**src/rtl/time_setter_if.sv**
```systemverilog
// ---------------------------------------------------------------------------
// time_setter_if : load-request channel from the time setter to the clock core.
//
// Handshake: the master raises ld_valid together with a payload (ld_sel,
// ld_value) and then holds ld_valid high and the payload constant until a
// clock edge at which ld_valid & ld_ready are both high. That edge is the
// single transfer. The slave may drive ld_ready at any time, including high
// before ld_valid rises; ld_ready has no effect while ld_valid is low.
//
// Signals
//   ld_valid  master->slave  load request pending
//   ld_sel    master->slave  0 = minute field, 1 = hour field
//   ld_value  master->slave  clamped field value
//   ld_ready  slave->master  request accepted when ld_valid & ld_ready
// ---------------------------------------------------------------------------
interface time_setter_if;
    logic       ld_valid;
    logic       ld_sel;
    logic [5:0] ld_value;
    logic       ld_ready;

    modport master (output ld_valid, output ld_sel, output ld_value, input ld_ready);
    modport slave  (input ld_valid, input ld_sel, input ld_value, output ld_ready);
endinterface

```
**src/rtl/time_setter.sv**
```systemverilog
// ---------------------------------------------------------------------------
// time_setter : turns raw hour/minute pushbuttons plus a 6-bit switch value
// into clamped hour/minute load requests for the clock core.
//
// Each active-low button is synchronised (2 FFs), debounced, and
// edge-detected. A press in IDLE captures the field select and the clamped
// switch value, then one request is offered on the ld channel. After the
// transfer the block waits until both buttons are released.
//
// Optional feature (macro AUTOREPEAT_EN): while the button that caused the
// load stays pressed in WAIT_REL, a new load of the same field is issued
// every REPEAT_CYCLES cycles. Without the macro the repeat counter is absent.
//
// Ports
//   clk       in   system clock
//   reset     in   synchronous, active-high reset
//   btn_h_n   in   raw hour-set button, active-low, asynchronous
//   btn_m_n   in   raw minute-set button, active-low, asynchronous
//   value     in   switch value, sampled at capture time
//   ld        --   load channel (master side): ld_valid/ld_sel/ld_value/ld_ready
//   clamped   out  sticky: last captured value was clamped
//   state_o   out  FSM state (0 IDLE, 1 LOAD, 2 WAIT_REL)
// ---------------------------------------------------------------------------
module time_setter #(
    parameter int DEBOUNCE_CYCLES = 500000,
    parameter int REPEAT_CYCLES   = 25000000
) (
    input  logic                clk,
    input  logic                reset,
    input  logic                btn_h_n,
    input  logic                btn_m_n,
    input  logic [5:0]          value,
    time_setter_if.master       ld,
    output logic                clamped,
    output logic [1:0]          state_o
);

    typedef enum logic [1:0] {
        IDLE     = 2'd0,
        LOAD     = 2'd1,
        WAIT_REL = 2'd2
    } state_t;

    localparam int DW = $clog2(DEBOUNCE_CYCLES + 1);
    localparam logic [DW-1:0] DB_LAST = DW'(DEBOUNCE_CYCLES - 1);

    // Index 0 = minute button, index 1 = hour button; all levels active-low.
    logic [1:0]    raw_n;
    logic [1:0]    sync1_q;
    logic [1:0]    sync2_q;
    logic [1:0]    db_n_q;
    logic [1:0]    db_prev_q;
    logic [1:0]    press_q;
    logic [DW-1:0] db_cnt_q [2];

    state_t        state_q, state_d;
    logic          sel_q, sel_d;
    logic [5:0]    val_q, val_d;
    logic          clamped_q, clamped_d;

    assign raw_n = {btn_h_n, btn_m_n};

    // Synchroniser, debouncer and press detector for both buttons.
    always_ff @(posedge clk) begin
        if (reset) begin
            sync1_q   <= 2'b11;
            sync2_q   <= 2'b11;
            db_n_q    <= 2'b11;
            db_prev_q <= 2'b11;
            press_q   <= 2'b00;
            for (int i = 0; i < 2; i++) db_cnt_q[i] <= '0;
        end else begin
            sync1_q   <= raw_n;
            sync2_q   <= sync1_q;
            db_prev_q <= db_n_q;
            // released (1) -> pressed (0) transition of the debounced level
            press_q   <= db_prev_q & ~db_n_q;
            for (int i = 0; i < 2; i++) begin
                if (sync2_q[i] != db_n_q[i]) begin
                    if (db_cnt_q[i] == DB_LAST) begin
                        db_n_q[i]   <= sync2_q[i];
                        db_cnt_q[i] <= '0;
                    end else begin
                        db_cnt_q[i] <= db_cnt_q[i] + 1'b1;
                    end
                end else begin
                    db_cnt_q[i] <= '0;
                end
            end
        end
    end

    // Returns {was_clamped, clamped_value} for the selected field.
    function automatic logic [6:0] clamp_f(input logic sel, input logic [5:0] v);
        logic [5:0] limit;
        limit = sel ? 6'd23 : 6'd59;
        return (v > limit) ? {1'b1, limit} : {1'b0, v};
    endfunction

`ifdef AUTOREPEAT_EN
    localparam int RW = $clog2(REPEAT_CYCLES + 1);
    localparam logic [RW-1:0] REP_LAST = RW'(REPEAT_CYCLES - 1);

    logic [RW-1:0] rep_cnt_q;
    logic          held;

    // Only the button that caused the current load keeps the repeat going.
    assign held = ~db_n_q[sel_q];

    always_ff @(posedge clk) begin
        if (reset || state_q != WAIT_REL || !held) begin
            rep_cnt_q <= '0;
        end else if (rep_cnt_q == REP_LAST) begin
            rep_cnt_q <= '0;
        end else begin
            rep_cnt_q <= rep_cnt_q + 1'b1;
        end
    end
`endif

    always_ff @(posedge clk) begin
        if (reset) begin
            state_q   <= IDLE;
            sel_q     <= 1'b0;
            val_q     <= '0;
            clamped_q <= 1'b0;
        end else begin
            state_q   <= state_d;
            sel_q     <= sel_d;
            val_q     <= val_d;
            clamped_q <= clamped_d;
        end
    end

    always_comb begin
        state_d   = state_q;
        sel_d     = sel_q;
        val_d     = val_q;
        clamped_d = clamped_q;
        case (state_q)
            IDLE: begin
                // Hour has priority; a simultaneous minute press is dropped.
                if (press_q[1]) begin
                    sel_d = 1'b1;
                    {clamped_d, val_d} = clamp_f(1'b1, value);
                    state_d = LOAD;
                end else if (press_q[0]) begin
                    sel_d = 1'b0;
                    {clamped_d, val_d} = clamp_f(1'b0, value);
                    state_d = LOAD;
                end
            end
            LOAD: begin
                if (ld.ld_ready) state_d = WAIT_REL;
            end
            WAIT_REL: begin
`ifdef AUTOREPEAT_EN
                if (held && rep_cnt_q == REP_LAST) begin
                    {clamped_d, val_d} = clamp_f(sel_q, value);
                    state_d = LOAD;
                end else if (db_n_q == 2'b11) begin
                    state_d = IDLE;
                end
`else
                if (db_n_q == 2'b11) state_d = IDLE;
`endif
            end
            default: state_d = IDLE;
        endcase
    end

    assign ld.ld_valid = (state_q == LOAD);
    assign ld.ld_sel   = sel_q;
    assign ld.ld_value = val_q;
    assign clamped     = clamped_q;
    assign state_o     = state_q;

endmodule
```
**src/flat_wrapper.sv**
```systemverilog
// flat-port wrapper written by rule: the top's interface ports become plain ports
module time_setter_flat 
#(
    parameter int DEBOUNCE_CYCLES = 500000,
    parameter int REPEAT_CYCLES   = 25000000
)
  (clk, reset, btn_h_n, btn_m_n, value, clamped, state_o, ld_ld_valid, ld_ld_sel, ld_ld_value, ld_ld_ready);
  time_setter_if ld_i ();
  input  logic clk;
  input  logic reset;
  input  logic btn_h_n;
  input  logic btn_m_n;
  input  logic [5:0] value;
  output logic clamped;
  output logic [1:0] state_o;
  output wire logic [$bits(ld_i.ld_valid)-1:0] ld_ld_valid;
  output wire logic [$bits(ld_i.ld_sel)-1:0] ld_ld_sel;
  output wire logic [$bits(ld_i.ld_value)-1:0] ld_ld_value;
  input wire logic [$bits(ld_i.ld_ready)-1:0] ld_ld_ready;
  assign ld_ld_valid = ld_i.ld_valid;
  assign ld_ld_sel = ld_i.ld_sel;
  assign ld_ld_value = ld_i.ld_value;
  assign ld_i.ld_ready = ld_ld_ready;
  time_setter #(.DEBOUNCE_CYCLES(DEBOUNCE_CYCLES), .REPEAT_CYCLES(REPEAT_CYCLES)) u_core (.clk(clk), .reset(reset), .btn_h_n(btn_h_n), .btn_m_n(btn_m_n), .value(value), .ld(ld_i), .clamped(clamped), .state_o(state_o));
endmodule
```
**config.mk**
```make
export PLATFORM = ihp-sg13g2
export DESIGN_NAME = time_setter_flat
export DESIGN_NICKNAME = d
export VERILOG_FILES = /design/src/rtl/time_setter_if.sv /design/src/rtl/time_setter.sv /design/src/flat_wrapper.sv
export SDC_FILE = /design/constraint.sdc
export NUM_CORES = 1
export LEC_CHECK = 0
export ABC_CLOCK_PERIOD_IN_PS = 1100
export BUFFER_PORTS_ARGS = -buffer_cell sg13g2_buf_1
export CAP_MARGIN = 20
export CELL_PAD_IN_SITES_DETAIL_PLACEMENT = 0
export CELL_PAD_IN_SITES_GLOBAL_PLACEMENT = 1
export CORE_ASPECT_RATIO = 1.2
export CORE_MARGIN = 20
export CORE_UTILIZATION = 44
export DETAILED_ROUTE_END_ITERATION = 12
export PLACE_DENSITY_LB_ADDON = 0.08
export SYNTH_ARGS = -nofsm -noshare
export SYNTH_HDL_FRONTEND = slang
export SYNTH_SLANG_ARGS = --single-unit
```
**constraint.sdc**
```tcl
create_clock -name clk -period 1.1 [get_ports clk]
set_input_delay 0.055 -clock clk [delete_from_list [all_inputs] [get_ports clk]]
set_output_delay 0.055 -clock clk [all_outputs]
set_load 0.02 [all_outputs]
```
# Word-level counts from Yosys, hierarchy flattened
# Memory sizes are Yosys's and may differ from the RTL's.
# Cells that the tools add are included.
[classes] addsub=2 n_mul=0 div_mod_pow=0 order_cmp=2 n_eq_ne=10 n_shift=0 muxes=43 n_bitwise=8 reduce_logical=6
[op_table] cell="$mux W19" n=6
[op_table] cell="$add A19 B1 Y19 const B" n=2
[op_table] cell="$eq A19 B19 Y1 const B" n=2
[op_table] cell="$mux W1" n=28
[op_table] cell="$mux W7" n=2
[op_table] cell="$mux W6" n=2
[op_table] cell="$mux W2" n=4
[op_table] cell="$gt A6 B5 Y1 const B" n=1
[op_table] cell="$gt A6 B6 Y1 const B" n=1
[op_table] cell="$or A1 B1 Y1" n=6
[op_table] cell="$pmux W2 S3" n=1
[op_table] cell="$reduce_and A2 Y1" n=3
[op_table] cell="$eq A2 B2 Y1 const B" n=2
[op_table] cell="$ne A2 B1 Y1 const B" n=2
[op_table] cell="$ne A3 B1 Y1 const B" n=1
[op_table] cell="$reduce_and A3 Y1" n=1
[op_table] cell="$and A2 B2 Y2" n=1
[op_table] cell="$eq A2 B1 Y1 const B" n=1
[op_table] cell="$logic_not A2 Y1" n=1
[op_table] cell="$ne A1 B1 Y1" n=2
[op_table] cell="$not A2 Y2" n=1
[op_table] cell="$reduce_bool A2 Y1" n=1
[word_totals] regBits=20 latchBits=0 ram_bits=38 mem_bits_ro=0 in_bits=11 output_inout_bits=11 memories=1
[memory_table] name="u_core.db_cnt_q" depth=2 width=19 read_ports=2 rd_ports_with_merged_regs=0 write_ports=2 line_no="time_setter.sv:54" text="logic [DW-1:0] db_cnt_q [2];"

# Longest topological paths before layout
# Gate-level depths: netlist of the first run.
[depth] depth_word=8 mapped_depth=7

# Worst setup path before layout of the first run
# No wires, ideal clock.
[synth_path] path_type="reg-to-reg" from="mem u_core.db_cnt_q[1][0] in the netlist's numbering" to="mem u_core.db_cnt_q[1][12] in the netlist's numbering" t_arrival_ps=1037 required_ps=980 setup_slack_ps=-57 stages_incl_launch_ff=8 synth_period_minus_slack_ps=1157 cell_sequence="dfrbpq_1 and4_1 nand2_1 nor4_1 or2_1 buf_4 buf_8 nor2_1"
[synth_rtl] item="start: declaration" line_no="time_setter.sv:54"

==> metrics.md, run 1 <==
| Metric | Value |
|---|---|
| Metal4 WL | 13 um |
| # DRC | 0 |
| Worst path arrival time | 1330 ps |
| Initial Utilization | 46.6% |
| Routed vias/inst | 4.73 |
| Post-DP HPWL | 5.41 mm |
| Tmin final | 1110 ps |
| Place WS | -17.5 ps |
| Via count | 2004 |
| Cell Chain, Critical Path | nand4_1 -> nor4_2 -> buf_2 -> nand4_1 -> xor2_1 -> nor2_2 |
| Total power | 0.00465 W |
| Core Footprint | 10500 um^2 |
| Wire per inst | 17.2 um |
| Storage cell area | 2860 um^2 |
| Clock Latency Late Sink | 340 ps |
| Worst hold slack | -1.88 ps |
| Global-route wire length before repair | 12.2 mm |
| Router iterations before antenna repair | 4 |
| Die ar. | 21200 um^2 |
| Worst-path fanout max | 6 |
| Worst EP required | 1320 ps |
| Setup violations, final | 2 |
| Chip height | 156 um |
| Final worst path period share | 101% |
| CTS root buf | buf_4 |
| Worst stage delay on the critical path | 190 ps |
| CTS tree | built |
| Synth cell types | 28 |
| Layout Nets | 431 |
| # Max-Cap Violations | 0 |
| Total CTS buffers | 17 |
| Max Transition Viols Final | 0 |
| Peak supply drop | 5.12 mV |
| Main synth FF type | dfrbpq_1 |
| Worst Tran Pin Value | 197 ps |
| Leak | 277 nW |
| Max Fclk | 903 MHz |
| Hold crit path type | in2reg |
| Starting DRT DRC Count | 92 |
| GPL Wtd Cong | 0.467 |
| Max-fanout violation count | 1 |
| Metal2 wire length | 4.62 mm |
| PD cells | 703 nW/um^2 |
| Status | complete, but fails checks |
| Crit start category | flop |
| RSZ-0062 raised after global routing | yes |
| Row count | 29 |
| Grt ovf | 0 |
| Share of cells above drive strength 1 | 15.8% |
| Mapped Cells | 262 |
| Worst setup margin | -7.35 ps |
| Filler instances | 553 |
| Largest net degree at the start of global routing | 17 |
| Count of input and output buffers | 21 |
| Min-Delay Path Depth | 2 |
| Worst reg2reg path depth | 6 |
| Max Clock Skew | 7.16 ps |
| Most frequent cells in the layout | buf_1, tiehi, dfrbpq_1, nor2_1 |
| Wire length on Metal3 | 2.65 mm |
| Clock Sink Count | 58 |
| Tapcell Cnt | 0 |
| Synthesized flop and latch total | 58 |
| Reg clk slew, reported paths | 30 ps |
| Top sig layer | Metal4 |
| Seq/Total Area, Yosys | 58.0% |
| Diode count | 0 |
| Mapped Avg Cell Area | 18.7 um^2 |
| DRT antenna net count | 0 |
| Most common cell after layout, fill and taps aside | buf_1 |
| Slew headroom | 92.2% |
| Clock Path Buffers | 2 |
| Failing checks | hold timing, fanout limit, setup timing |
| Most frequent CP cell | nand4_1 |
| Critical path capture point type | flop |
| Initial antenna violation count | 0 |
| Total track usage | 5.35% |
| Final hold viol count | 1 |
| Area of the mapped netlist | 4900 um^2 |
| Final WL | 7.28 mm |
| Class of the most critical setup path | reg2reg |
| Top-level I/O count | 22 |
| Die Span X | 136 um |
| Area occupied by multi-input gates | 2000 um^2 |
| CP max-delay cell | dfrbpq_2 |
| Yosys synthesis warning count | 1 |
| Vias in the first global route | 2149 |
| Layout area overhead | 35.1% |
| Htree depth | 4 |
-- path summary, 6_finish.rpt --
path | start | slack [ps] | endpoint
setup reg to reg | u_core.db_cnt_q[1][2]$_SDFF_PP0_ | -7 | u_core.db_cnt_q[1][16]$_SDFF_PP0_
hold / removal | reset | -2 | u_core.sync2_q[1]$_SDFF_PP1_
setup / recovery | u_core.db_cnt_q[1][2]$_SDFF_PP0_ | -7 | u_core.db_cnt_q[1][16]$_SDFF_PP0_
hold reg to reg | u_core.db_prev_q[1]$_SDFF_PP1_ | 260 | u_core.press_q[1]$_SDFF_PP0_
-- flip-flops by register name (all words and copies together), names as in the netlist --
name / cells
u_core.ld.ld_value: 6
u_core.ld.ld_sel: 1
u_core.db_cnt_q: 38
u_core.clamped: 1
u_core.sync2_q: 2
u_core.press_q: 2
u_core.state_o: 2
u_core.db_prev_q: 2
u_core.db_n_q: 2
u_core.sync1_q: 2
-- logic make-up (layout without fill, tap and decap cells) --
family                 count (synthesis)  count (layout)  synth area share (%)
flip-flops                            58              58                  58.0
AO/OA/AOI/OAI                         15              15                  3.11
XOR/XNOR                              38              38                  11.3
multiplexers                           2               2                 0.741
buffers and inverters                 17             122                  3.11
other                                  1              58                 0.148
AND/OR/NAND/NOR                      131             131                  23.6
-- per-layer routing --
layer   vias up  GRT usage, %
Metal5        -             0
Metal4        0             0
Metal3        4          7.60
Metal2      815          14.6
Metal1     1185             -
-- per-stage QoR --
stage,utilization [%],instance area [um^2],setup TNS [ps],cells
2_1_floorplan,-,5350,-1.25,319
3_5_place_dp,55.2,5800,-134,381
6_report,62.9,6620,-7.48,424
3_3_place_gp,55.2,5800,-12.3,381
4_1_cts,61.2,6440,0,416
5_1_grt,62.9,6620,-604,424
-- critical path: cells and delay by family, from the launching register on --
family                 cells  cell delay (ps)
XOR/XNOR                   1              140
buffers and inverters      1              130
flip-flops                 1              190
AND/OR/NAND/NOR            4              520
-- where the power goes --
group	switching [W]	internal (W)
sequential	0.00000242	0.00283
clock	0.000617	0.00111
combinational	0.0000519	0.0000418
total	0.000672	0.00398
-- timing repair --
action,in CTS,in global routing
pin swaps,7,24
setup buffers,3,10
setup endpoints to repair,26,37
resized for setup,6,31
endpoints found under the hold margin,10,0
hold buffers,9,0
-- cell type report --
| cell class | count | area share [%] |
|---|---|---|
| repair buffers | 89 | 13.0 |
| inverters | 10 | 0.822 |
| multi-input cells | 186 | 30.2 |
| clock inverters | 6 | 0.493 |
| clock buffers | 17 | 5.92 |
| tie cells | 58 | 6.36 |
| flip-flops and latches | 58 | 43.2 |
-- synthesized netlist by cell type, types with 3 or more instances --
library cell  number  share of area [%]
nand3_1           12                2.2
xnor2_1           16                4.7
nor3_1             4               0.74
and2_1             4               0.74
buf_1              3               0.44
dfrbpq_1          58                 58
nand2_1           15                2.2
a22oi_1            3               0.66
or2_1              9                1.7
nand4_1           12                2.7
o21ai_1            3               0.56
xor2_1            22                6.5
a21oi_1            7                1.3
nor2b_1            5               0.93
nor4_1             5                1.1
nor2_1            49                7.3
nand2b_1           4               0.74
inv_1             10                1.1
and4_1             4                1.2
nor2_2             3               0.67
(Power assumes the default switching activity.)
==> inputs of run 2 (changes only) <==
Settings changed: SKIP_LAST_GASP set to 1.
==> metrics.md, run 2 (same netlist as run 1, synthesis figures left out) <==
| Metric | Value |
|---|---|
| Die ar. | 21200 um^2 (unchanged) |
| Final worst path period share | 101% (about the same) |
| Register-to-register setup slack | -8 ps (was -7 ps) |
| Slew headroom | 92.2% (unchanged) |
| Worst setup margin | -7.53 ps (was -7.35 ps) |
| Filler instances | 555 (was 553) |
| Vias in the first global route | 2150 (was 2149) |
| Worst Tran Pin Value | 197 ps (unchanged) |
| Starting DRT DRC Count | 92 (unchanged) |
| Initial antenna violation count | 0 (unchanged) |
| CTS root buf | buf_4 (unchanged) |
| Routed vias/inst | 4.74 (was 4.73) |
| Worst path arrival time | 1330 ps (about the same) |
| Diode count | 0 (unchanged) |
| Setup violations, final | 2 (unchanged) |
| Most frequent cells in the layout | buf_1, tiehi, dfrbpq_1, nor2_1 (unchanged) |
| Row count | 29 (unchanged) |
| Top reg by flops | u_core.db_cnt_q (unchanged) |
| Total placed instance area | 5800 um^2 (unchanged) |
| Max Clock Skew | 7.16 ps (about the same) |
| Largest net degree at the start of global routing | 17 (unchanged) |
| Max Transition Viols Final | 0 (unchanged) |
| Max-fanout violation count | 1 (unchanged) |
| Hold crit path type | in2reg (unchanged) |
| Grt ovf | 0 (unchanged) |
| Via count | 2010 (was 2004) |
| Count of input and output buffers | 21 (unchanged) |
| Global-route wire length before repair | 12.2 mm (about the same) |
| Worst hold slack | -1.20 ps (was -1.88 ps) |
| Final WL | 7.28 mm (unchanged) |
| Area occupied by multi-input gates | 2000 um^2 (about the same) |
| Wire length on Metal3 | 2.65 mm (about the same) |
| Critical path capture point type | flop (unchanged) |
| Worst EP required | 1320 ps (about the same) |
| Clock Latency Late Sink | 340 ps (about the same) |
| Post-DP HPWL | 5.41 mm (unchanged) |
| Storage cell area | 2860 um^2 (unchanged) |
| Layout Nets | 431 (unchanged) |
| Metal4 WL | 13 um (unchanged) |
| Status | complete, but fails checks (unchanged) |
| Max FFs per register | 38 (unchanged) |
| Final hold viol count | 1 (unchanged) |
| GPL Wtd Cong | 0.467 (unchanged) |
| # Max-Cap Violations | 0 (unchanged) |
| Htree depth | 4 (unchanged) |
| Chip height | 156 um (unchanged) |
| Place WS | -17.5 ps (unchanged) |
| Class of the most critical setup path | reg2reg (unchanged) |
| Wire per inst | 17.2 um (unchanged) |
| Share of cells above drive strength 1 | 15.3% (was 15.8%) |
| Top-level I/O count | 22 (unchanged) |
| Reg clk slew, reported paths | 30 ps (about the same) |
| Clock Sink Count | 58 (unchanged) |
| # DRC | 0 (unchanged) |
| Tapcell Cnt | 0 (unchanged) |
| Peak supply drop | 5.12 mV (unchanged) |
| Tmin final | 1110 ps (about the same) |
| Initial Utilization | 46.6% (unchanged) |
| Most common cell after layout, fill and taps aside | buf_1 (unchanged) |
| PD cells | 703 nW/um^2 (about the same) |
| Total track usage | 5.36% (was 5.35%) |
| Crit start category | flop (unchanged) |
| Die Span X | 136 um (unchanged) |
| Metal2 wire length | 4.62 mm (about the same) |
| DRT antenna net count | 0 (unchanged) |
| Total CTS buffers | 17 (unchanged) |
| Max Fclk | 903 MHz (about the same) |
| Worst-path fanout max | 6 (unchanged) |
| Failing checks | hold timing, fanout limit, setup timing (unchanged) |
| Post-Layout Inst Area | 6620 um^2 (about the same) |
| CTS tree | built (unchanged) |
| Layout area overhead | 35.0% (was 35.1%) |
| Clock Path Buffers | 2 (unchanged) |
| Core Footprint | 10500 um^2 (unchanged) |
| Leak | 277 nW (about the same) |
| RSZ-0062 raised after global routing | yes (unchanged) |
| Router iterations before antenna repair | 4 (unchanged) |
## run 2: changes by cell type in the layout (fill, tap and decap cells not counted)
cell / change
buf_1: +1
buf_2: -1
nor2_1: +1
nor2_2: -1
## run 2: worst paths after layout
| path | startpoint | endpoint | depth (start not counted) |
|---|---|---|---|
| hold / removal | reset | u_core.sync2_q[1]$_SDFF_PP1_ | 2 |
| setup / recovery | u_core.db_cnt_q[1][2]$_SDFF_PP0_ | u_core.db_cnt_q[1][16]$_SDFF_PP0_ | 6 |
| hold reg to reg | u_core.db_prev_q[1]$_SDFF_PP1_ | u_core.press_q[1]$_SDFF_PP0_ | 2 |
| setup reg to reg | u_core.db_cnt_q[1][2]$_SDFF_PP0_ | u_core.db_cnt_q[1][16]$_SDFF_PP0_ | 6 |
## run 2: repair_timing
action | in CTS | in global routing
setup endpoints to repair | 26 | 37
hold endpoints to repair | 10 | 0
setup buffers | 3 | 10
pin swaps | 7 | 23
resized for setup | 5 | 30
hold buffers | 9 | 0
## run 2: worst max-delay path, cell delays in order, from the launching register on
cell and delay, ps:
dfrbpq_2 190, nand4_1 170, nor4_2 170, buf_2 140
nand4_1 130, xor2_1 140, nor2_2 50
## run 2: per-stage QoR
step,setup TNS (ps),utilization [%],instances,power [W]
after CTS,-0.666,61.2,416,0.00470
after detailed placement,-134,55.2,381,0.00293
final,-7.84,62.9,424,0.00465
after global placement,-12.3,55.2,381,0.00293
after global routing,-636,62.9,424,0.00481
after floorplan,-1.25,-,319,0.00290
## run 2: power by group
part	internal (W)	switching (W)
registers	0.00283	0.00000239
clock network	0.00111	0.000617
logic	0.0000418	0.0000518
## run 2: layout make-up
class	instances	share of cell area (%)
Multi-Input combinational cell	186	30.2
Clock buffer	17	5.92
Sequential cell	58	43.3
Tie cell	58	6.36
Clock inverter	6	0.494
Inverter	10	0.823
Timing Repair Buffer	89	12.9
## run 2: per-layer routing
| layer | up-vias | share of wire [%] | GRT usage (%) |
|---|---|---|---|
| Metal5 | - | 0 | 0 |
| Metal4 | 0 | 0.18 | 0 |
| Metal3 | 4 | 36 | 7.62 |
| Metal2 | 820 | 63 | 14.6 |
| Metal1 | 1186 | - | - |
==> inputs of run 3 (changes only) <==
Settings changed: SETUP_SLACK_MARGIN set to 0.15.
==> metrics.md, run 3 (same netlist as run 1, synthesis figures left out) <==
| Metric | Value |
|---|---|
| CTS tree | built (unchanged) |
| Wire per inst | 17.2 um (about the same) |
| PD cells | 701 nW/um^2 (was 703 nW/um^2) |
| Post-DP HPWL | 5.34 mm (was 5.41 mm) |
| Peak supply drop | 5.35 mV (was 5.12 mV) |
| Most frequent CP cell | nor4_2 (was nand4_1) |
| # Max-Cap Violations | 0 (unchanged) |
| Worst Tran Pin Value | 192 ps (was 197 ps) |
| Core Util, Final | 64.8% (was 62.9%) |
| Chip height | 156 um (unchanged) |
| Max Fclk | 897 MHz (was 903 MHz) |
| Place WS | -96.2 ps (was -17.5 ps) |
| Layout Nets | 435 (was 431) |
| Min-Delay Path Depth | 5 (was 2) |
| Die ar. | 21200 um^2 (unchanged) |
| Core Footprint | 10500 um^2 (unchanged) |
| CP max-delay cell | dfrbpq_2 (unchanged) |
| Router iterations before antenna repair | 4 (unchanged) |
| Worst EP required | 1310 ps (was 1320 ps) |
| Worst Hold End | u_core.ld.ld_value[4]$_SDFFE_PP0P_ (was u_core.sync2_q[1]$_SDFF_PP1_) |
| Total CTS buffers | 17 (unchanged) |
| Reg-to-reg startpoint | u_core.db_cnt_q[1][5]$_SDFF_PP0_ (was u_core.db_cnt_q[1][2]$_SDFF_PP0_) |
| Final hold viol count | 0 (was 1) |
| Grt ovf | 0 (unchanged) |
| Crit start category | flop (unchanged) |
| Storage cell area | 2880 um^2 (was 2860 um^2) |
| Count of input and output buffers | 21 (unchanged) |
| Filler instances | 543 (was 555) |
| Worst stage delay on the critical path | 190 ps (about the same) |
| Max Clock Skew | 4.59 ps (was 7.16 ps) |
| RSZ-0062 raised after global routing | yes (unchanged) |
| Most common cell after layout, fill and taps aside | buf_1 (unchanged) |
| Starting DRT DRC Count | 94 (was 92) |
| Final WL | 7.50 mm (was 7.28 mm) |
| Clock Path Buffers | 2 (unchanged) |
| Worst hold slack | 30.3 ps (was -1.20 ps) |
| Max FFs per register | 38 (unchanged) |
| RR Endpoint | u_core.db_n_q[1]$_SDFFE_PP1P_ (was u_core.db_cnt_q[1][16]$_SDFF_PP0_) |
| Row count | 29 (unchanged) |
| Diode count | 0 (unchanged) |
| Tmin final | 1120 ps (was 1110 ps) |
| Class of the most critical setup path | reg2reg (unchanged) |
| GPL Wtd Cong | 0.460 (was 0.467) |
| Largest net degree at the start of global routing | 17 (unchanged) |
| Worst path arrival time | 1330 ps (about the same) |
| Reg clk slew, reported paths | 30 ps (about the same) |
| Clock Latency Late Sink | 330 ps (was 340 ps) |
| Leak | 265 nW (was 277 nW) |
| Clock Sink Count | 58 (unchanged) |
| Vias in the first global route | 2106 (was 2150) |
| Top reg by flops | u_core.db_cnt_q (unchanged) |
| Total track usage | 5.46% (was 5.36%) |
| DRT antenna net count | 0 (unchanged) |
| Critical path depth | 6 (unchanged) |
| Worst-path fanout max | 3 (was 6) |
| Initial Utilization | 46.6% (unchanged) |
| Total power | 0.00478 W (was 0.00465 W) |
| Critical path capture point type | flop (unchanged) |
| Tapcell Cnt | 0 (unchanged) |
| Min-delay src | value[4] (was reset) |
| Setup violations, final | 3 (was 2) |
| # DRC | 0 (unchanged) |
| Initial antenna violation count | 0 (unchanged) |
| Slew headroom | 92.3% (was 92.2%) |
| Worst reg2reg path depth | 6 (unchanged) |
| Max Transition Viols Final | 0 (unchanged) |
| Cell Chain, Critical Path | nor4_2 -> nand3b_1 -> nor4_2 -> buf_2 -> mux2_1 -> or2_1 (was nand4_1 -> nor4_2 -> buf_2 -> nand4_1 -> xor2_1 -> nor2_2) |
| Area occupied by multi-input gates | 2100 um^2 (was 2000 um^2) |
| Status | complete, but fails checks (unchanged) |
| CP top delay family | simple AND/OR/NAND/NOR gates (unchanged) |
| Failing checks | fanout limit, setup timing (was hold timing, fanout limit, setup timing) |
| Hold crit path type | in2reg (unchanged) |
| Layout area overhead | 39.2% (was 35.0%) |
| Share of cells above drive strength 1 | 22.9% (was 15.3%) |
| Final worst path period share | 101% (about the same) |
| Most frequent cells in the layout | buf_1, tiehi, dfrbpq_1, nor2_2 (was buf_1, tiehi, dfrbpq_1, nor2_1) |
| Global-route wire length before repair | 12.6 mm (was 12.2 mm) |
| Worst setup margin | -15.4 ps (was -7.53 ps) |
| Top-level I/O count | 22 (unchanged) |
| Routed vias/inst | 4.72 (was 4.74) |
| CTS root buf | buf_4 (unchanged) |
| Buf/Inv on CP | 1 (unchanged) |
| Htree depth | 4 (unchanged) |
| Register-to-register setup slack | -20 ps (was -8 ps) |
| Max-fanout violation count | 1 (unchanged) |
| Die Span X | 136 um (unchanged) |
| Via count | 2063 (was 2010) |
run 3: cell types whose count changed in the layout (fill, tap and decap cells not counted), moves of 8 or more:
| cell | previous run | this run |
|---|---|---|
| dfrbpq_1 | 47 | 39 |
| dfrbpq_2 | 11 | 19 |
| nor2_1 | 45 | 19 |
| buf_1 | 63 | 78 |
| nor2_2 | 7 | 33 |
run 3: routing by layer:
metal	global-route usage [%]	wire length (um)	share of wire, %
Metal2	14.5	4410	59
Metal4	0	145	1.9
Metal5	0	0	0
Metal3	8.03	2940	39
run 3: stage by stage:
step	std cells	cell area (um^2)	setup TNS [ps]
after CTS	425	6690	-116
after detailed placement	373	5860	-558
after floorplan	319	5520	0
after global routing	437	6820	-1260
final	437	6820	-34.8
after global placement	373	5860	-214
run 3: worst max-delay path by stage:
stage	startpoint	endpoint
CTS	u_core.db_cnt_q[1][5]$_SDFF_PP0_	u_core.db_cnt_q[1][16]$_SDFF_PP0_
detailed placement	u_core.db_cnt_q[1][6]$_SDFF_PP0_	u_core.db_cnt_q[1][5]$_SDFF_PP0_
finish	u_core.db_cnt_q[1][5]$_SDFF_PP0_	u_core.db_n_q[1]$_SDFFE_PP1P_
global route	u_core.db_cnt_q[1][2]$_SDFF_PP0_	u_core.db_cnt_q[1][16]$_SDFF_PP0_
floorplan	u_core.db_cnt_q[1][1]$_SDFF_PP0_	u_core.db_cnt_q[1][16]$_SDFF_PP0_
global placement	u_core.db_cnt_q[1][6]$_SDFF_PP0_	u_core.db_cnt_q[1][5]$_SDFF_PP0_
run 3: area by class of cell:
cell class                 count  area share (%)
clock buffer                  26            6.71
clock inverter                 6           0.479
inverter                      10           0.798
multi-input combinational    186            30.8
sequential                    58            42.2
tie                           58            6.17
timing repair buffer          93            12.9
run 3: worst register-to-register path, stage by stage (launching register included):
cell and delay, ps:
dfrbpq_2 190, nor4_2 150, nand3b_1 150, nor4_2 140
buf_2 120, mux2_1 150, or2_1 90
run 3: what timing repair did:
| item | 4_1_cts | 5_1_grt |
|---|---|---|
| hold buffers | 9 | 0 |
| endpoints found under the setup margin | 37 | 42 |
| gates resized for setup | 29 | 15 |
| pin swaps | 34 | 16 |
| setup buffers | 11 | 12 |
| endpoints found under the hold margin | 12 | 0 |
run 3: report_power, final:
group | switching (W) | internal, W
Sequential | 0.00000246 | 0.00283
Clock | 0.000645 | 0.00120
Combinational | 0.0000558 | 0.0000429
